This run uses the IHP SG13G2 PDK with a modified .lib file. The gates' delay, capacitance and power values were changed, so the results differ from those of the original IHP SG13G2. The other PDK files (.lef, .gds, wire RC) are unchanged.

### src/rtl/pc_fetch_sequencer.sv
// PC sequencer and instruction-memory fetch port for the single-cycle core.
// Owns the only write path to the PC; handles redirects, halts, misalignment and fetch timeouts.
module pc_fetch_sequencer #(
   parameter logic [31:0] RESET_VECTOR   = 32'h0000_0000,
   parameter logic [31:0] TRAP_VECTOR    = 32'h0000_0100,
   parameter int unsigned TIMEOUT_CYCLES = 16
) (
   input  logic        clk,
   input  logic        reset,
   input  logic        stall,
   input  logic        redirect_valid,
   input  logic [31:0] redirect_target,
   input  logic        halt_req,
   input  logic        resume,
   output logic        imem_req,
   output logic [31:0] imem_addr,
   input  logic        imem_ready,
   input  logic [31:0] imem_rdata,
   output logic [31:0] instr_out,
   output logic [31:0] instr_pc,
   output logic        instr_valid,
   output logic [31:0] pc_current,
   output logic        fault,
   output logic [1:0]  fault_cause,
   output logic        halted
);

   localparam int unsigned XLEN  = 32;
   localparam int unsigned CNT_W = $clog2(TIMEOUT_CYCLES + 1);

   localparam logic [1:0] CAUSE_MISALIGN = 2'b01;
   localparam logic [1:0] CAUSE_TIMEOUT  = 2'b10;

   typedef enum logic [1:0] {
      S_IDLE,
      S_REQ,
      S_WAIT,
      S_HALT
   } state_t;

   state_t            state, state_n;
   logic [XLEN-1:0]   pc, pc_n;
   logic              redir_pend, redir_pend_n;
   logic [XLEN-1:0]   redir_tgt, redir_tgt_n;
   logic              halt_pend, halt_pend_n;
   logic [CNT_W-1:0]  cnt, cnt_n;
   logic              valid_n;
   logic [XLEN-1:0]   instr_out_n, instr_pc_n;
   logic              fault_n;
   logic [1:0]        cause_n;
   logic              req_c;
   logic              redir_ok, redir_bad;

   assign redir_ok  = redirect_valid && (redirect_target[1:0] == 2'b00);
   assign redir_bad = redirect_valid && (redirect_target[1:0] != 2'b00);

   assign imem_req   = req_c;
   assign imem_addr  = pc;
   assign pc_current = pc;

   // State register and all registered outputs
   always_ff @(posedge clk) begin
      if (reset) begin
         state       <= S_IDLE;
         pc          <= RESET_VECTOR;
         redir_pend  <= 1'b0;
         redir_tgt   <= '0;
         halt_pend   <= 1'b0;
         cnt         <= '0;
         instr_valid <= 1'b0;
         instr_out   <= '0;
         instr_pc    <= '0;
         fault       <= 1'b0;
         fault_cause <= 2'b00;
         halted      <= 1'b0;
      end else begin
         state       <= state_n;
         pc          <= pc_n;
         redir_pend  <= redir_pend_n;
         redir_tgt   <= redir_tgt_n;
         halt_pend   <= halt_pend_n;
         cnt         <= cnt_n;
         instr_valid <= valid_n;
         instr_out   <= instr_out_n;
         instr_pc    <= instr_pc_n;
         fault       <= fault_n;
         fault_cause <= cause_n;
         halted      <= (state_n == S_HALT);
      end
   end

   // Next-state, PC update and fetch request
   always_comb begin
      state_n      = state;
      pc_n         = pc;
      redir_pend_n = redir_pend;
      redir_tgt_n  = redir_tgt;
      halt_pend_n  = halt_pend;
      cnt_n        = cnt;
      valid_n      = 1'b0;
      instr_out_n  = instr_out;
      instr_pc_n   = instr_pc;
      fault_n      = 1'b0;
      cause_n      = fault_cause;
      req_c        = 1'b0;

      unique case (state)
         S_IDLE: begin
            state_n = S_REQ;
         end

         S_REQ: begin
            req_c = !stall && !halt_req;
            if (redir_bad) begin
               fault_n = 1'b1;
               cause_n = CAUSE_MISALIGN;
               pc_n    = TRAP_VECTOR;
            end else if (redir_ok) begin
               pc_n = redirect_target;
            end else if (req_c && imem_ready) begin
               valid_n     = 1'b1;
               instr_out_n = imem_rdata;
               instr_pc_n  = pc;
               pc_n        = pc + 32'd4;
            end
            // A redirect drops the un-accepted request; it re-issues at the new PC
            if (halt_req) begin
               state_n = S_HALT;
            end else if (req_c && !imem_ready && !redirect_valid) begin
               state_n = S_WAIT;
               cnt_n   = '0;
            end
         end

         S_WAIT: begin
            req_c = 1'b1;
            if (imem_ready) begin
               if (redir_bad) begin
                  fault_n = 1'b1;
                  cause_n = CAUSE_MISALIGN;
                  pc_n    = TRAP_VECTOR;
               end else if (redir_ok) begin
                  pc_n = redirect_target;
               end else if (redir_pend) begin
                  pc_n = redir_tgt;
               end else begin
                  valid_n     = 1'b1;
                  instr_out_n = imem_rdata;
                  instr_pc_n  = pc;
                  pc_n        = pc + 32'd4;
               end
               state_n      = (halt_pend || halt_req) ? S_HALT : S_REQ;
               redir_pend_n = 1'b0;
               halt_pend_n  = 1'b0;
               cnt_n        = '0;
            end else if (cnt == CNT_W'(TIMEOUT_CYCLES - 1)) begin
               fault_n      = 1'b1;
               cause_n      = CAUSE_TIMEOUT;
               pc_n         = TRAP_VECTOR;
               state_n      = S_REQ;
               redir_pend_n = 1'b0;
               halt_pend_n  = 1'b0;
               cnt_n        = '0;
            end else if (redir_bad) begin
               fault_n      = 1'b1;
               cause_n      = CAUSE_MISALIGN;
               pc_n         = TRAP_VECTOR;
               state_n      = S_REQ;
               redir_pend_n = 1'b0;
               halt_pend_n  = 1'b0;
               cnt_n        = '0;
            end else begin
               cnt_n = cnt + CNT_W'(1);
               if (redir_ok) begin
                  redir_pend_n = 1'b1;
                  redir_tgt_n  = redirect_target;
               end
               if (halt_req) begin
                  halt_pend_n = 1'b1;
               end
            end
         end

         S_HALT: begin
            if (redir_bad) begin
               fault_n = 1'b1;
               cause_n = CAUSE_MISALIGN;
               pc_n    = TRAP_VECTOR;
            end else if (redir_ok) begin
               pc_n = redirect_target;
            end
            if (resume && !halt_req) begin
               state_n = S_REQ;
            end
         end

         default: begin
            state_n = S_IDLE;
         end
      endcase
   end

endmodule
### config.mk
export PLATFORM = ihp-sg13g2
export DESIGN_NAME = pc_fetch_sequencer
export DESIGN_NICKNAME = d
export VERILOG_FILES = /design/src/rtl/pc_fetch_sequencer.sv
export SDC_FILE = /design/constraint.sdc
export NUM_CORES = 1
export LEC_CHECK = 0
export BUFFER_PORTS_ARGS = -buffer_cell sg13g2_buf_1
export CORE_ASPECT_RATIO = 0.5
export CORE_UTILIZATION = 55
export CTS_BUF_LIST = sg13g2_buf_16
export DETAILED_ROUTE_END_ITERATION = 10
export LIB_FILES = /design/modified/sg13g2_stdcell_typ_1p20V_25C.lib
export PLACE_DENSITY = 0.82
export SLEW_MARGIN = 5
export SYNTH_ARGS = -nofsm -noshare
export SYNTH_HDL_FRONTEND = slang
export SYNTH_SLANG_ARGS = --single-unit
### constraint.sdc
create_clock -name clk -period 3 [get_ports clk]
set_input_delay 0.15 -clock clk [delete_from_list [all_inputs] [get_ports clk]]
set_output_delay 0.15 -clock clk [all_outputs]
set_load 0.01 [all_outputs]
### ihp-sg13g2_excerpts/config.mk
# Excerpt of ihp-sg13g2/config.mk
# A value set with ?= is a default, which the design's own settings replace.
export DONT_USE_CELLS += \
sg13g2_lgcp_1 \
sg13g2_sighold \
sg13g2_slgcp_1 \
sg13g2_dfrbp_2
export IO_PLACER_V ?= Metal2
export IO_PLACER_H ?= Metal3
export MIN_ROUTING_LAYER    ?= Metal2
export MAX_ROUTING_LAYER    ?= Metal5
### ihp-sg13g2_excerpts/tech.lef
# Excerpt of ihp-sg13g2/lef/sg13g2_tech.lef
LAYER Metal2
  TYPE ROUTING ;
  DIRECTION VERTICAL ;
  PITCH 0.48 ;
  WIDTH 0.20 ;
END Metal2
LAYER Metal3
  TYPE ROUTING ;
  DIRECTION HORIZONTAL ;
  PITCH 0.42 ;
  WIDTH 0.20 ;
END Metal3
LAYER Metal4
  TYPE ROUTING ;
  DIRECTION VERTICAL ;
  PITCH 0.48 ;
  WIDTH 0.20 ;
END Metal4
LAYER Metal5
  TYPE ROUTING ;
  DIRECTION HORIZONTAL ;
  PITCH 0.42 ;
  WIDTH 0.20 ;
END Metal5
# Excerpt of ihp-sg13g2/lef/sg13g2_stdcell.lef
SITE CoreSite
  CLASS CORE ;
  SIZE 0.48 BY 3.78 ;
END CoreSite
### ihp-sg13g2_excerpts/setRC.tcl
# Excerpt of ihp-sg13g2/setRC.tcl
# Resistance in kohm and capacitance in pF, per um of wire. Final timing uses extracted values instead.
set_layer_rc -layer Metal2 -resistance 2.53519E-03 -capacitance 1.69121E-04
set_layer_rc -layer Metal3 -resistance 1.54329E-03 -capacitance 1.82832E-04
set_layer_rc -layer Metal4 -resistance 6.31424E-04 -capacitance 1.66454E-04
set_layer_rc -layer Metal5 -resistance 6.84051E-04 -capacitance 8.57431E-05
set_wire_rc -signal -resistance 2.07259E-03 -capacitance 1.73072E-04
set_wire_rc -clock -resistance 2.48603E-03 -capacitance 1.44812E-04
### ihp-sg13g2_excerpts/modified/cells.lib
/* Modified .lib (not the original IHP SG13G2 values) */
/* Excerpt of the modified library that the flow read. Cells: for some kinds of gate, the type with
   the most total area after synthesis of run 1. It also covers part of the worst setup path after
   synthesis of run 1. Delay tables are given for some arcs of that path, cut to the rows and
   columns near its slews and loads. Of an arc's conditions, only those that set its delay on the
   path are kept. Further tables are examples, with their first few index points only. Other cells,
   attributes and tables are omitted. */
/* /design/modified/sg13g2_stdcell_typ_1p20V_25C.lib (modified) */
library (sg13g2_stdcell_typ_1p20V_25C) {
  delay_model : table_lookup;
  capacitive_load_unit (1,pf);
  leakage_power_unit : "1pW";
  time_unit : "1ns";
  voltage_unit : "1V";
  nom_voltage : 1.2;
  power_lut_template (POWER_7x7ds1) {
    variable_1 : input_transition_time;
    variable_2 : total_output_net_capacitance;
  }
  lu_table_template (TIMING_DELAY_7x7ds1) {
    variable_1 : input_net_transition;
    variable_2 : total_output_net_capacitance;
  }
  power_lut_template (passive_POWER_7x1ds1) {
    variable_1 : input_transition_time;
  }
  cell (sg13g2_a21oi_1) {
    area : 9.072;
    cell_leakage_power : 43.5013;
    pin (Y) {
      direction : "output";
      function : "!((A1*A2)+B1)";
      max_capacitance : 0.3;
      timing () {
        related_pin : "A2";
        timing_sense : negative_unate;
        timing_type : combinational;
        cell_rise (TIMING_DELAY_7x7ds1) {
          index_1 ("0.0186, 0.0966");
          index_2 ("0.001, 0.0234");
          values ( \
            "0.0461542, 0.156619", \
            "0.0698246, 0.184495" \
          );
        }
      }
      internal_power () {
        related_pin : "B1";
        rise_power (POWER_7x7ds1) {
          index_1 ("0.0186, 0.0966, 0.174");
          index_2 ("0.001, 0.0234");
          values ( \
            "0.00370403, 0.00444306", \
            "0.00360585, 0.00403202", \
            "0.0038602, 0.00390558" \
          );
        }
      }
    }
    pin (A1) {
      direction : "input";
      capacitance : 0.00265225;
    }
    pin (A2) {
      direction : "input";
      capacitance : 0.00268355;
    }
    pin (B1) {
      direction : "input";
      capacitance : 0.0025329;
    }
  }
  cell (sg13g2_and2_1) {
    area : 9.072;
    cell_leakage_power : 77.0616;
    pin (X) {
      direction : "output";
      function : "(A*B)";
      max_capacitance : 0.3;
      timing () {
        related_pin : "A";
        timing_sense : positive_unate;
        timing_type : combinational;
        cell_rise (TIMING_DELAY_7x7ds1) {
          index_1 ("0.0186, 0.0966, 0.174");
          index_2 ("0.001, 0.0234, 0.039");
          values ( \
            "0.0716013, 0.145889, 0.193088", \
            "0.106366, 0.181705, 0.228822", \
            "0.12918, 0.205411, 0.252772" \
          );
        }
      }
    }
    pin (A) {
      direction : "input";
      capacitance : 0.0022883;
    }
    pin (B) {
      direction : "input";
      capacitance : 0.00228251;
    }
  }
  cell (sg13g2_buf_1) {
    area : 7.2576;
    cell_leakage_power : 84.9441;
    pin (X) {
      direction : "output";
      function : "A";
      max_capacitance : 0.3;
      timing () {
        related_pin : "A";
        timing_sense : positive_unate;
        timing_type : combinational;
        cell_fall (TIMING_DELAY_7x7ds1) {
          index_1 ("0.0186, 0.0966");
          index_2 ("0.001, 0.0234, 0.039");
          values ( \
            "0.0331999, 0.0679713, 0.0899476", \
            "0.0538532, 0.0895457, 0.111564" \
          );
        }
      }
    }
    pin (A) {
      direction : "input";
      capacitance : 0.00248973;
    }
  }
  cell (sg13g2_buf_2) {
    area : 9.072;
    pin (X) {
      direction : "output";
      function : "A";
      max_capacitance : 0.6;
      timing () {
        related_pin : "A";
        timing_sense : positive_unate;
        timing_type : combinational;
        cell_rise (TIMING_DELAY_7x7ds1) {
          index_1 ("0.0186, 0.0966, 0.174");
          index_2 ("0.001, 0.0468");
          values ( \
            "0.035323, 0.0795073", \
            "0.0589103, 0.103775", \
            "0.0741718, 0.11997" \
          );
        }
      }
    }
    pin (A) {
      direction : "input";
      capacitance : 0.00288119;
    }
  }
  cell (sg13g2_dfrbpq_1) {
    area : 48.9888;
    cell_leakage_power : 362.466;
    pin (Q) {
      direction : "output";
      function : "IQ";
      max_capacitance : 0.3;
      timing () {
        related_pin : "CLK";
        timing_sense : non_unate;
        timing_type : rising_edge;
        cell_rise (TIMING_DELAY_7x7ds1) {
          index_1 ("0.0186, 0.0966, 0.174");
          index_2 ("0.001, 0.0234");
          values ( \
            "0.12505, 0.177245", \
            "0.155106, 0.207762", \
            "0.175642, 0.2282" \
          );
        }
      }
    }
    pin (CLK) {
      direction : "input";
      capacitance : 0.0025758;
      internal_power () {
        rise_power (passive_POWER_7x1ds1) {
          index_1 ("0.0186, 0.0966");
          values ( \
            "0.0161283, 0.0155643" \
          );
        }
      }
    }
    pin (D) {
      direction : "input";
      capacitance : 0.00132025;
    }
    pin (RESET_B) {
      direction : "input";
      capacitance : 0.00473059;
    }
    ff (IQ,IQN) {
      clear : "RESET_B'";
      clocked_on : "CLK";
      next_state : "D";
    }
  }
  cell (sg13g2_inv_1) {
    area : 5.4432;
    cell_leakage_power : 42.2121;
    pin (Y) {
      direction : "output";
      function : "!(A)";
      max_capacitance : 0.3;
      timing () {
        related_pin : "A";
        timing_sense : negative_unate;
        timing_type : combinational;
        cell_rise (TIMING_DELAY_7x7ds1) {
          index_1 ("0.0186, 0.0966");
          index_2 ("0.001, 0.0234");
          values ( \
            "0.0189195, 0.0781051", \
            "0.0366467, 0.117189" \
          );
        }
      }
    }
    pin (A) {
      direction : "input";
      capacitance : 0.00312552;
    }
  }
  cell (sg13g2_mux2_1) {
    area : 18.144;
    cell_leakage_power : 160.12;
    pin (X) {
      direction : "output";
      function : "(!S*A0)+(S*A1)";
      max_capacitance : 0.3;
      timing () {
        related_pin : "S";
        timing_sense : negative_unate;
        timing_type : combinational;
        when : "(A0 * !A1)";
        cell_fall (TIMING_DELAY_7x7ds1) {
          index_1 ("0.0186, 0.0966, 0.174");
          index_2 ("0.001, 0.0234");
          values ( \
            "0.119202, 0.176028", \
            "0.147913, 0.204677", \
            "0.166209, 0.222872" \
          );
        }
      }
    }
    pin (A0) {
      direction : "input";
      capacitance : 0.00347569;
    }
    pin (A1) {
      direction : "input";
      capacitance : 0.00360576;
    }
    pin (S) {
      direction : "input";
      capacitance : 0.00631289;
    }
  }
  cell (sg13g2_nand2_1) {
    area : 7.2576;
    cell_leakage_power : 63.3716;
    pin (Y) {
      direction : "output";
      function : "!(A*B)";
      max_capacitance : 0.3;
      internal_power () {
        related_pin : "B";
        rise_power (POWER_7x7ds1) {
          index_1 ("0.0186, 0.0966, 0.174");
          index_2 ("0.001, 0.0234, 0.039");
          values ( \
            "0.00216751, 0.00233145, 0.00230402", \
            "0.001998, 0.00218019, 0.00218596", \
            "0.00212727, 0.00211166, 0.0021529" \
          );
        }
      }
    }
    pin (A) {
      direction : "input";
      capacitance : 0.00239532;
    }
    pin (B) {
      direction : "input";
      capacitance : 0.00247184;
    }
  }
  cell (sg13g2_nand4_1) {
    area : 10.8864;
    pin (Y) {
      direction : "output";
      function : "!(A*B*C*D)";
      max_capacitance : 0.3;
      timing () {
        related_pin : "A";
        timing_sense : negative_unate;
        timing_type : combinational;
        cell_fall (TIMING_DELAY_7x7ds1) {
          index_1 ("0.0186, 0.0966");
          index_2 ("0.001, 0.0234");
          values ( \
            "0.0337139, 0.139364", \
            "0.0491374, 0.159006" \
          );
        }
      }
    }
    pin (A) {
      direction : "input";
      capacitance : 0.00238295;
    }
    pin (B) {
      direction : "input";
      capacitance : 0.00249858;
    }
    pin (C) {
      direction : "input";
      capacitance : 0.00251413;
    }
    pin (D) {
      direction : "input";
      capacitance : 0.00248945;
    }
  }
  cell (sg13g2_nor2_1) {
    area : 7.2576;
    cell_leakage_power : 47.2664;
    pin (Y) {
      direction : "output";
      function : "!(A+B)";
      max_capacitance : 0.3;
    }
    pin (A) {
      direction : "input";
      capacitance : 0.00258458;
    }
    pin (B) {
      direction : "input";
      capacitance : 0.0024812;
    }
  }
  cell (sg13g2_nor4_2) {
    area : 21.7728;
    pin (Y) {
      direction : "output";
      function : "!(A+B+C+D)";
      max_capacitance : 0.6;
      timing () {
        related_pin : "C";
        timing_sense : negative_unate;
        timing_type : combinational;
        cell_rise (TIMING_DELAY_7x7ds1) {
          index_1 ("0.0186, 0.0966, 0.174");
          index_2 ("0.001, 0.0468");
          values ( \
            "0.0722768, 0.28954", \
            "0.0909804, 0.310177", \
            "0.103553, 0.329364" \
          );
        }
      }
    }
    pin (A) {
      direction : "input";
      capacitance : 0.00489505;
    }
    pin (B) {
      direction : "input";
      capacitance : 0.00485959;
    }
    pin (C) {
      direction : "input";
      capacitance : 0.00482125;
    }
    pin (D) {
      direction : "input";
      capacitance : 0.00470387;
    }
  }
  cell (sg13g2_o21ai_1) {
    area : 9.072;
    cell_leakage_power : 58.2544;
    pin (Y) {
      direction : "output";
      function : "!((A1+A2)*B1)";
      max_capacitance : 0.3;
      timing () {
        related_pin : "A1";
        timing_sense : negative_unate;
        timing_type : combinational;
        cell_rise (TIMING_DELAY_7x7ds1) {
          index_1 ("0.0186, 0.0966");
          index_2 ("0.001, 0.0234");
          values ( \
            "0.0675099, 0.225863", \
            "0.0963018, 0.258592" \
          );
        }
      }
    }
    pin (A1) {
      direction : "input";
      capacitance : 0.00380985;
    }
    pin (A2) {
      direction : "input";
      capacitance : 0.00377488;
    }
    pin (B1) {
      direction : "input";
      capacitance : 0.00362688;
    }
  }
  cell (sg13g2_or2_1) {
    area : 9.072;
    cell_leakage_power : 71.2349;
    pin (X) {
      direction : "output";
      function : "(A+B)";
      max_capacitance : 0.3;
      timing () {
        related_pin : "A";
        timing_sense : positive_unate;
        timing_type : combinational;
        cell_rise (TIMING_DELAY_7x7ds1) {
          index_1 ("0.0186, 0.0966, 0.174");
          index_2 ("0.001, 0.0234, 0.039");
          values ( \
            "0.0631307, 0.137022, 0.185667", \
            "0.104754, 0.179231, 0.227936", \
            "0.131597, 0.207048, 0.255706" \
          );
        }
      }
    }
    pin (A) {
      direction : "input";
      capacitance : 0.00207375;
    }
    pin (B) {
      direction : "input";
      capacitance : 0.00192958;
    }
  }
  cell (sg13g2_tiehi) {
    area : 7.2576;
    cell_leakage_power : 23.8071;
    pin (L_HI) {
      direction : "output";
      function : "1";
    }
  }
  cell (sg13g2_xnor2_1) {
    area : 14.5152;
    cell_leakage_power : 81.8021;
    pin (Y) {
      direction : "output";
      function : "!(A^B)";
      max_capacitance : 0.3;
      timing () {
        related_pin : "A";
        timing_sense : non_unate;
        timing_type : combinational;
        cell_rise (TIMING_DELAY_7x7ds1) {
          index_1 ("0.0186, 0.0966");
          index_2 ("0.001, 0.0234, 0.039");
          values ( \
            "0.055484, 0.190143, 0.281874", \
            "0.0835766, 0.222955, 0.315057" \
          );
        }
      }
    }
    pin (A) {
      direction : "input";
      capacitance : 0.00584666;
    }
    pin (B) {
      direction : "input";
      capacitance : 0.00529184;
    }
  }
}
Results with the modified .lib:
The excerpt's cells in the synthesized netlist of run 1.
Cells by type: dfrbpq_1 (number 142, area of all instances 6956.4 um^2); nand2_1 (number 224, area of all instances 1625.7 um^2); a21oi_1 (number 145, area of all instances 1315.4 um^2); o21ai_1 (number 71, area of all instances 644.1 um^2); buf_1 (number 78, area of all instances 566.1 um^2); nor2_1 (number 38, area of all instances 275.8 um^2); xnor2_1 (number 17, area of all instances 246.8 um^2); buf_2 (number 24, area of all instances 217.7 um^2); and2_1 (number 18, area of all instances 163.3 um^2); mux2_1 (number 7, area of all instances 127.0 um^2); inv_1 (number 20, area of all instances 108.9 um^2); nand4_1 (number 9, area of all instances 98.0 um^2); nor4_2 (number 1, area of all instances 21.8 um^2); or2_1 (number 2, area of all instances 18.1 um^2); tiehi (number 1, area of all instances 7.3 um^2); other types (22) (number 152, area of all instances 1848.2 um^2); all cells (number 949, area of all instances 14240.5 um^2).

Slew, load and delay along the worst setup path after synthesis of run 1. No wires, ideal clock.

Path kind: register to register. Clock arrival at the launching flip-flop: 0.0000 ns.

Arc by arc: dfrbpq_1 (arc CLK -> Q, transitions rise -> rise, slew at the input 0.0000 ns, output load 0.0154 pF, cell delay 0.1515 ns, arrival at the output 0.1515 ns); buf_2 (arc A -> X, transitions rise -> rise, slew at the input 0.0581 ns, output load 0.0234 pF, cell delay 0.0691 ns, arrival at the output 0.2206 ns); nand4_1 (arc A -> Y, transitions rise -> fall, slew at the input 0.0376 ns, output load 0.0126 pF, cell delay 0.0926 ns, arrival at the output 0.3132 ns); nor4_2 (arc C -> Y, transitions fall -> rise, slew at the input 0.1039 ns, output load 0.0052 pF, cell delay 0.1124 ns, arrival at the output 0.4256 ns); buf_2 (arc A -> X, transitions rise -> rise, slew at the input 0.0890 ns, output load 0.0278 pF, cell delay 0.0828 ns, arrival at the output 0.5084 ns); nand4_1 (arc C -> Y, transitions rise -> fall, slew at the input 0.0432 ns, output load 0.0025 pF, cell delay 0.0584 ns, arrival at the output 0.5668 ns); buf_1 (arc A -> X, transitions fall -> fall, slew at the input 0.0466 ns, output load 0.0158 pF, cell delay 0.0639 ns, arrival at the output 0.6306 ns); nor2_1 (arc B -> Y, transitions fall -> rise, slew at the input 0.0367 ns, output load 0.0064 pF, cell delay 0.0578 ns, arrival at the output 0.6885 ns); mux2_1 (arc S -> X, transitions rise -> fall, slew at the input 0.0581 ns, output load 0.0026 pF, cell delay 0.1379 ns, arrival at the output 0.8264 ns); a21oi_1 (arc A2 -> Y, transitions fall -> rise, slew at the input 0.0297 ns, output load 0.0013 pF, cell delay 0.0511 ns, arrival at the output 0.8774 ns).

Data arrival time: 0.8774 ns. Required time: 2.9030 ns. Setup slack: 2.0256 ns.

Results with the modified .lib:
==> impl_metrics.csv, run 1 <==
group,metric,value,unit
critical_path,crit_top_cell,"buf_1",
floorplan,core_area,24900,µm²
logic_synthesis,synth_area,14200,µm²
clock_tree,hold_buffers,0,
logic_synthesis,yosys-top-cells-area,"dfrbpq_1 (49%), nand2_1 (11%), a21oi_1 (9.2%)",
timing,slew_headroom,83.1,%
detailed_routing,drc,0,
critical_path,cp_slowest_cell,"and3_1",
detailed_routing,drt_iter0_markers,786,
clock_tree,ctsHtreeMaxLevel,5,
timing,hold_viol_final,0,
power,ir_worst_vdd,0.00810,V
floorplan,start_util,57.2,%
power,power_frac_clock,56.0,%
floorplan,ioPinCount,205,
global_routing,grt_pass1_wl,56200,µm
logic_synthesis,ys_seq_elements,142,
timing,rsz0062_at_grt,"false",
clock_tree,clk_pin_slew,10,ps
power,p_leak,278,nW
power,switching_share,11.8,%
job,maxCapViolCount,0,
timing,report.final.slew_viol_count,0,
critical_path,critPathMaxFanout,8,
timing,drv_fanout,1,
clock_tree,clkSinkCount,142,
critical_path,worstRegToRegCells,11,
logic_synthesis,ys_seq_area_share,48.8,%
timing,fin_hold_ws,81.2,ps
clock_tree,cts_buffers,49,
power,p_switching,1.16,mW
power,power.internal,8.67,mW
logic_synthesis,syn_area_per_cell,15.0,µm²
power,p_seq_share,39.7,%
clock_tree,cts_tree,"done",
timing,tns,0,ps
logic_synthesis,syn-instance-count,949,
critical_path,required,3080,ps
timing,tightest_slew,424,ps
timing,final-setup-viol-count,0,
clock_tree,post-cts-setup-buffers,0,
timing,finalClockSkew,19.5,ps
critical_path,critPathCaptureType,"flop",
placement,routabilityCongestion,0.508,
critical_path,startpoint,"state[1]$_SDFF_PP0_",
worst_hold_path,hold_class,"in2reg",
critical_path,crit_path_end,"instr_out[18]$_SDFFE_PP0P_",
logic_synthesis,synth_cell_types,37,
placement,pre_cts_ws,1510,ps
floorplan,well_tap_count,0,
final_layout,antenna_cells,0,
detailed_routing,vias,8031,
logic_synthesis,synth_top_area_share,48.8,%
power,powerDensity,527,nW/µm²
clock_tree,root_buffer,"buf_16",
timing,fin_ws,1500,ps
floorplan,dieArea,39100,µm²
clock_tree,ctsResizeCount,0,
detailed_routing,viasPerCell,6.04,
global_routing,grt_pass1_vias,7967,
placement,placement.io_buffers,204,
global_routing,grt_usage,12.4,%
clock_tree,clockBufferDepth,3,
logic_synthesis,ys.flop_type,"dfrbpq_1",
placement,place_hpwl,28400,µm
critical_path,crit_type,"reg2reg",
logic_synthesis,yosysTopAreaCell,"dfrbpq_1",
final_layout,drive_gt1_share,4.59,%
floorplan,rows,29,
detailed_routing,wirelength,37300,µm
status,outcome,"finished with violations",
critical_path,critical-path-max-stage-delay,300,ps
timing,fmax,668,MHz
logic_synthesis,synthTopCellsByCount,"nand2_1 (224), a21oi_1 (145), dfrbpq_1 (142)",
critical_path,r2r_setup_slack,1500,ps
logic_synthesis,yosysMostFrequentCell,"nand2_1",
critical_path,r2r_start,"state[1]$_SDFF_PP0_",
critical_path,critPathArrivalTime,1580,ps
logic_synthesis,yosys_warnings,1,
status,violations,"fanout limit",
clock_tree,insertion_delay,180,ps
timing,min_period,1500,ps
critical_path,r2r_end,"instr_out[18]$_SDFFE_PP0P_",
final_layout,nNetsFinal,1388,
power,pwr-share-comb,4.3,%
critical_path,cp-start-kind,"flop",
global_routing,antenna_found_initial,0,
critical_path,cp_cell_sequence,"nor3_1 > nand2_1 > o21ai_1 > and3_1 > buf_1 > buf_1 > buf_1 > buf_1 > buf_1 > nand2_1 > a21oi_1",
detailed_routing,drtPass1Iterations,5,
timing,fin_crit_sh,49.9,%
final_layout,area_delta_synth_final,30.9,%
floorplan,die_w,263,µm
global_routing,grt_max_degree,17,
floorplan,die_h,149,µm
detailed_routing,drt.antenna.violating_nets,0,
worst_hold_path,worstHoldPathCells,3,
detailed_routing,routedWlPerCell,28.1,µm
global_routing,grt_overflow,0,
==> sequential cells by signal (all words and copies together) (netlist names) <==
| name | cells |
|---|---|
| instr_out | 32 |
| instr_pc | 32 |
| redir_pend | 1 |
| cnt | 5 |
| halt_pend | 1 |
| instr_valid | 1 |
| halted | 1 |
| state | 2 |
| fault | 1 |
| fault_cause | 2 |
| redir_tgt | 32 |
| imem_addr | 32 |
==> metal layers <==
layer | up-vias | wire, µm | GRT usage, %
Metal5 | - | 90 | 0.0617
Metal2 | 3742 | 18400 | 30.2
Metal3 | 332 | 16900 | 20.0
Metal4 | 13 | 1850 | 0.651
Metal1 | 3944 | - | -
==> cell type report <==
cell class | count | area, µm²
clock buffer | 49 | 2220
inverter | 21 | 116
timing repair buffer | 291 | 2110
clock inverter | 14 | 76.2
fill | 1074 | 6240
sequential | 142 | 6960
multi-input combinational | 670 | 6130
tie | 142 | 1030
==> critical path, delay by kind of cell (launching register included) <==
family          cells  cell delay [ps]
flops               1              160
buf+inv             5              530
compound gates      2              120
simple gates        4              590
==> worst min-delay path by stage <==
stage                          startpoint                         end  slack, ps
4_1_cts                     imem_rdata[2]   instr_out[2]$_SDFFE_PP0P_         50
6_report                    imem_rdata[2]   instr_out[2]$_SDFFE_PP0P_         80
3_3_place_gp   instr_out[12]$_SDFFE_PP0P_  instr_out[12]$_SDFFE_PP0P_        210
2_1_floorplan         cnt[4]$_SDFFE_PP0P_         cnt[4]$_SDFFE_PP0P_        200
5_1_grt                    imem_rdata[24]  instr_out[24]$_SDFFE_PP0P_         30
3_5_place_dp     instr_pc[4]$_SDFFE_PP0P_    instr_pc[4]$_SDFFE_PP0P_        220
==> layout by cell type (no fill, tap or decap) <==
| cell | instances |
|---|---|
| and4_1 | 2 |
| a22oi_1 | 18 |
| a21o_2 | 1 |
| xnor2_1 | 17 |
| nand2b_2 | 1 |
| nand2_1 | 224 |
| nand3b_1 | 6 |
| nor4_2 | 1 |
| buf_1 | 291 |
| and3_2 | 1 |
| nand2_2 | 2 |
| nor2_1 | 38 |
| nor3_2 | 2 |
| and2_1 | 18 |
| a21o_1 | 8 |
| nand3_1 | 18 |
| nor2_2 | 2 |
| tiehi | 142 |
| and3_1 | 2 |
| nand2b_1 | 6 |
| nand4_1 | 9 |
| nor3_1 | 17 |
| inv_1 | 34 |
| a21oi_1 | 145 |
| or2_1 | 2 |
| o21ai_1 | 71 |
| xor2_1 | 4 |
| buf_16 | 49 |
| a221oi_1 | 30 |
| nor4_1 | 11 |
| mux2_1 | 7 |
| inv_2 | 1 |
| dfrbpq_1 | 142 |
| nor2b_2 | 1 |
| nor2b_1 | 6 |
==> cells by family (layout without fill, tap and decap cells) <==
family | after synthesis | after routing | share of synthesized area (%)
flops | 142 | 142 | 48.8
simple gates | 369 | 369 | 21.0
mux | 7 | 7 | 0.892
compound gates | 273 | 273 | 19.0
other cells | 1 | 142 | 0.0510
xor+xnor | 21 | 21 | 2.14
buf+inv | 136 | 375 | 8.03
==> power by group through the flow <==
| stage | clock (mW) | combinational (mW) | sequential [mW] |
|---|---|---|---|
| floorplan | 0 | 0.271 | 3.91 |
| global placement | 0 | 0.396 | 3.91 |
| detailed placement | 0 | 0.402 | 3.92 |
| CTS | 5.51 | 0.406 | 3.90 |
| global route | 5.61 | 0.450 | 3.91 |
| finish | 5.51 | 0.418 | 3.90 |
==> metrics by stage <==
step	instance area, µm²	util (%)	std cells	power, mW
6_report	18600	74.9	1329	9.83
5_1_grt	18600	74.9	1329	9.97
4_1_cts	18600	74.9	1329	9.82
3_5_place_dp	16300	65.7	1266	4.32
3_3_place_gp	16300	65.7	1266	4.31
2_1_floorplan	15300	-	1090	4.18
No activity file was read; power rests on OpenSTA's default activity.
==> run 2: changes to the inputs <==
Settings changed: CORE_UTILIZATION 55 to 50, PLACE_DENSITY 0.82 to 0.79.
Clock period 3 ns to 1.37 ns, I/O delays scaled along.
Results with the modified .lib:
==> run 2 against run 1 <==
Net effect: the flow still finishes with violations (fanout limit); cell count rose by 4.7%; combinational power rose to 2.6 times the previous value; clock power increased by 120%; utilization shrank 5.4 points; die area rose by 8.1%; critical path type unchanged.
==> impl_metrics.csv, run 2 (synthesis gave the netlist of run 1 again) <==
group,metric,value,unit
status,outcome,"finished with violations",
status,violations,"fanout limit",
final_layout,final_common_cell,"buf_1",
timing,min_period,1240,ps
power,power_frac_clock,55.6,%
detailed_routing,wirelength,38800,µm
floorplan,die_w,274,µm
detailed_routing,drt.antenna.violating_nets,0,
timing,finalClockSkew,14.4,ps
worst_hold_path,hold_class,"in2reg",
critical_path,startpoint,"state[0]$_SDFF_PP0_",
worst_hold_path,hold_start,"redirect_target[3]",
power,p_leak,343,nW
final_layout,antenna_cells,0,
clock_tree,clockBufferDepth,3,
power,p_switching,2.55,mW
final_layout,postLayoutCoreUtil,69.5,%
timing,fmax,804,MHz
final_layout,nNetsFinal,1450,
critical_path,critPathCaptureType,"flop",
final_layout,drive_gt1_share,4.82,%
timing,fin_hold_ws,27.4,ps
detailed_routing,drtPass1Iterations,5,
floorplan,well_tap_count,0,
power,switching_share,11.8,%
final_layout,design_area,19400,µm²
clock_tree,root_buffer,"buf_16",
floorplan,start_util,51.0,%
detailed_routing,drt_iter0_markers,629,
global_routing,grt_max_degree,17,
timing,drv_fanout,1,
clock_tree,insertion_delay,180,ps
critical_path,required,1440,ps
floorplan,ioPinCount,205,
clock_tree,clk_pin_slew,10,ps
timing,tightest_slew,270,ps
final_layout,layout_common_cells,"buf_1 (315), nand2_1 (224), a21oi_1 (145)",
floorplan,dieArea,42200,µm²
final_layout,area_delta_synth_final,36.2,%
floorplan,die_h,154,µm
placement,routabilityCongestion,0.546,
timing,report.final.slew_viol_count,0,
timing,slew_headroom,89.2,%
global_routing,grt_pass1_wl,59600,µm
power,ir_worst_vdd,0.0514,V
detailed_routing,routedWlPerCell,27.9,µm
placement,place_area,16600,µm²
clock_tree,post-cts-setup-buffers,0,
critical_path,critPathMaxFanout,8,
final_layout,nFillCells,1296,
global_routing,grt_usage,12.0,%
detailed_routing,drc,0,
global_routing,grt_pass1_vias,8240,
power,p_seq_share,39.4,%
power,pwr-share-comb,5.0,%
timing,tns,0,ps
job,maxCapViolCount,0,
critical_path,r2r_start,"state[0]$_SDFF_PP0_",
power,power.internal,19.1,mW
clock_tree,clkSinkCount,142,
clock_tree,cts_buffers,49,
floorplan,rows,31,
clock_tree,ctsHtreeMaxLevel,5,
power,powerDensity,1120,nW/µm²
floorplan,core_area,27900,µm²
timing,fin_crit_sh,90.8,%
placement,placement.io_buffers,204,
global_routing,antenna_found_initial,0,
timing,final-setup-viol-count,0,
timing,rsz0062_at_grt,"false",
detailed_routing,vias,8281,
global_routing,grt_overflow,0,
critical_path,crit_type,"reg2reg",
critical_path,cp-start-kind,"flop",
detailed_routing,viasPerCell,5.95,
clock_tree,cts_tree,"done",
timing,hold_viol_final,0,
placement,place_hpwl,29400,µm
critical_path,critPathArrivalTime,1310,ps
run 2: cell types whose count changed in the layout (fill, tap and decap cells not counted):
cell	delta
buf_2	+6
dlygate4sd3_1	+32
buf_1	+24
run 2: stage by stage:
step	worst slack [ps]	total power, mW	std cells
after CTS	164	21.6	1391
final	126	21.7	1391
after detailed placement	172	9.50	1296
after global routing	51.7	22.0	1391
after global placement	253	9.48	1296
after floorplan	396	9.15	1090
run 2: area by class of cell:
| type | count | area [µm²] | share of cell area, % |
|---|---|---|---|
| flip-flops and latches | 142 | 6960 | 35.9 |
| tie cells | 142 | 1030 | 5.31 |
| repair buffers | 353 | 2860 | 14.8 |
| inverters | 21 | 116 | 0.599 |
| multi-input cells | 670 | 6130 | 31.6 |
| clock inverters | 14 | 76.2 | 0.393 |
| clock buffers | 49 | 2220 | 11.5 |
run 2: power groups by stage:
stage	clock network [mW]	registers (mW)	logic (mW)
6_report	12.0	8.53	1.07
5_1_grt	12.3	8.54	1.16
4_1_cts	12.1	8.53	1.05
3_5_place_dp	0	8.56	0.937
3_3_place_gp	0	8.55	0.924
2_1_floorplan	0	8.55	0.593
run 2: worst paths after layout:
| path | endpoint | slack [ps] | depth (start not counted) |
|---|---|---|---|
| worst min-delay path | redir_tgt[3]$_SDFFE_PP0P_ | 30 | 3 |
| worst max-delay path | imem_addr[24]$_SDFFE_PP0P_ | 130 | 8 |
| worst min register to register | instr_pc[14]$_SDFFE_PP0P_ | 220 | 2 |
| worst max register to register | imem_addr[24]$_SDFFE_PP0P_ | 130 | 8 |
run 2: per-layer routing:
layer / wire length [µm] / GRT usage (%) / share of wire [%]
Metal2: 20000 / 30.9 / 52
Metal3: 16600 / 18.4 / 43
Metal5: 79 / 0.0563 / 0.20
Metal4: 2080 / 0.292 / 5.3
run 2: critical path, stage by stage (launching register included):
cell	delay, ps
dfrbpq_1	160
buf_1	80
nor2b_1	130
and3_1	260
a21oi_1	90
buf_1	130
buf_1	120
o21ai_1	130
a21oi_1	50
run 2: what timing repair did:
action / in CTS / in global routing
endpoints found under the setup margin: 0 / 0
endpoints found under the hold margin: 32 / 0
hold buffers: 32 / 0
gates resized for setup: 0 / 0
==> run 3: changes to the inputs <==
Clock period 1.37 ns to 1.1 ns, I/O delays scaled along.
Results with the modified .lib:
==> run 3 against run 2 <==
Net effect: flip-flop and latch count did not move; highest routed layer unchanged; the flow finishes with violations (fanout limit, setup timing); die area unchanged; cell count increased by 3.6%; critical endpoint unchanged.
==> impl_metrics.csv, run 3 (synthesis gave the netlist of run 1 again) <==
group,metric,value,unit
detailed_routing,drt.antenna.violating_nets,0,
floorplan,die_w,274,µm
critical_path,critPathMaxFanout,7,
placement,placedCellCount,1330,
placement,place_hpwl,30100,µm
final_layout,final_common_cell,"buf_1",
final_layout,postLayoutCoreUtil,71.5,%
power,powerDensity,1360,nW/µm²
power,p_leak,339,nW
final_layout,layout_common_cells,"buf_1 (343), nand2_1 (224), a21oi_1 (144)",
placement,routabilityCongestion,0.544,
global_routing,grt_usage,12.3,%
status,violations,"fanout limit, setup timing",
final_layout,nFillCells,1255,
clock_tree,clkSinkCount,142,
power,ir_worst_vdd,0.0493,V
final_layout,antenna_cells,0,
clock_tree,cts_buffers,49,
critical_path,required,1160,ps
floorplan,ioPinCount,205,
floorplan,dieArea,42200,µm²
floorplan,start_util,51.0,%
timing,slew_headroom,88.0,%
status,outcome,"finished with violations",
final_layout,stdcell_count,1441,
global_routing,grt_max_degree,17,
worst_hold_path,hold_class,"in2reg",
clock_tree,ctsHtreeMaxLevel,5,
timing,hold_viol_final,0,
placement,placement.io_buffers,204,
timing,min_period,1170,ps
floorplan,die_h,154,µm
final_layout,nNetsFinal,1500,
detailed_routing,vias,8665,
timing,drv_fanout,1,
detailed_routing,wirelength,40700,µm
critical_path,critPathArrivalTime,1230,ps
clock_tree,clockBufferDepth,3,
global_routing,grt_pass1_wl,61100,µm
clock_tree,root_buffer,"buf_16",
detailed_routing,wl_metal4,3020,µm
detailed_routing,metal3_length,16900,µm
floorplan,rows,31,
clock_tree,cts_tree,"done",
floorplan,core_area,27900,µm²
clock_tree,insertion_delay,180,ps
global_routing,grt_overflow,0,
detailed_routing,routedWlPerCell,28.2,µm
placement,pre_cts_ws,12.3,ps
detailed_routing,drc,0,
final_layout,drive_gt1_share,7.08,%
timing,fin_crit_sh,106,%
timing,rsz0062_at_grt,"true",
job,maxCapViolCount,0,
timing,tightest_slew,300,ps
detailed_routing,viasPerCell,6.01,
clock_tree,clk_pin_slew,10,ps
final_layout,area_delta_synth_final,40.2,%
global_routing,grt_pass1_vias,8545,
detailed_routing,drt_iter0_markers,791,
timing,final-setup-viol-count,2,
detailed_routing,top_layer,"Metal5",
detailed_routing,metal2Wirelength,20700,µm
critical_path,crit_type,"reg2reg",
timing,fin_ws,-66.9,ps
timing,fmax,857,MHz
detailed_routing,drtPass1Iterations,5,
critical_path,critPathCaptureType,"flop",
timing,finalClockSkew,12.8,ps
floorplan,well_tap_count,0,
timing,report.final.slew_viol_count,0,
global_routing,antenna_found_initial,0,
critical_path,cp-start-kind,"flop",
## run 3: cell count changes in the layout (fill, tap and decap cells not counted), sizes merged
cell | previous run | this run
buf | 370 | 420
## run 3: final timing paths
path                              startpoint                          to  slack, ps  cells after the start
hold / removal            redirect_target[4]   redir_tgt[4]$_SDFFE_PP0P_         10                      3
setup / recovery  imem_addr[11]$_SDFFE_PP0P_  imem_addr[24]$_SDFFE_PP0P_        -70                      8
hold reg to reg          cnt[4]$_SDFFE_PP0P_         cnt[4]$_SDFFE_PP0P_        220                      2
setup reg to reg  imem_addr[11]$_SDFFE_PP0P_  imem_addr[24]$_SDFFE_PP0P_        -70                      8
## run 3: worst max-delay path, cell delays in order (launching register included)
cell and delay [ps]:
dfrbpq_1 150, nand3_1 140, nor4_2 150, buf_4 100, buf_1 50, nand4_1 70
xnor2_1 120, o21ai_1 160, a21oi_1 110
## run 3: power by group
| part | internal [mW] | switching, mW |
|---|---|---|
| clock | 12.6 | 2.39 |
| sequential | 10.5 | 0.0643 |
| combinational | 0.768 | 0.762 |
| total | 23.9 | 3.22 |
## run 3: through the flow
stage	hold slack [ps]	setup TNS, ps	total power [mW]	instance area (µm²)
finish	14.8	-70.0	27.1	20000
global route	8.04	-193	27.5	20000
CTS	5.84	0	27.0	19800
detailed placement	167	0	11.9	16900
global placement	166	0	11.9	16900
floorplan	130	0	11.4	15300
## run 3: cell type report
| type | instances | area [µm²] | share of cell area (%) |
|---|---|---|---|
| multi-input combinational | 670 | 6190 | 31.0 |
| clock inverter | 14 | 76.2 | 0.382 |
| timing repair buffer | 403 | 3360 | 16.8 |
| clock buffer | 49 | 2220 | 11.1 |
| tie | 142 | 1030 | 5.16 |
| sequential | 142 | 6960 | 34.9 |
| inverter | 21 | 116 | 0.582 |
## run 3: repair_timing
item | 4_1_cts | 5_1_grt
hold buffers | 32 | 0
resized for setup | 2 | 21
endpoints found under the hold margin | 32 | 0
setup buffers | 6 | 11
pin swaps | 3 | 11
setup endpoints to repair | 4 | 86
## run 3: per-layer routing
layer / track usage (%) / up-vias
Metal3: 18.6 / 518
Metal5: 0 / -
Metal2: 32.1 / 3959
Metal4: 0.407 / 22
Metal1: - / 4166
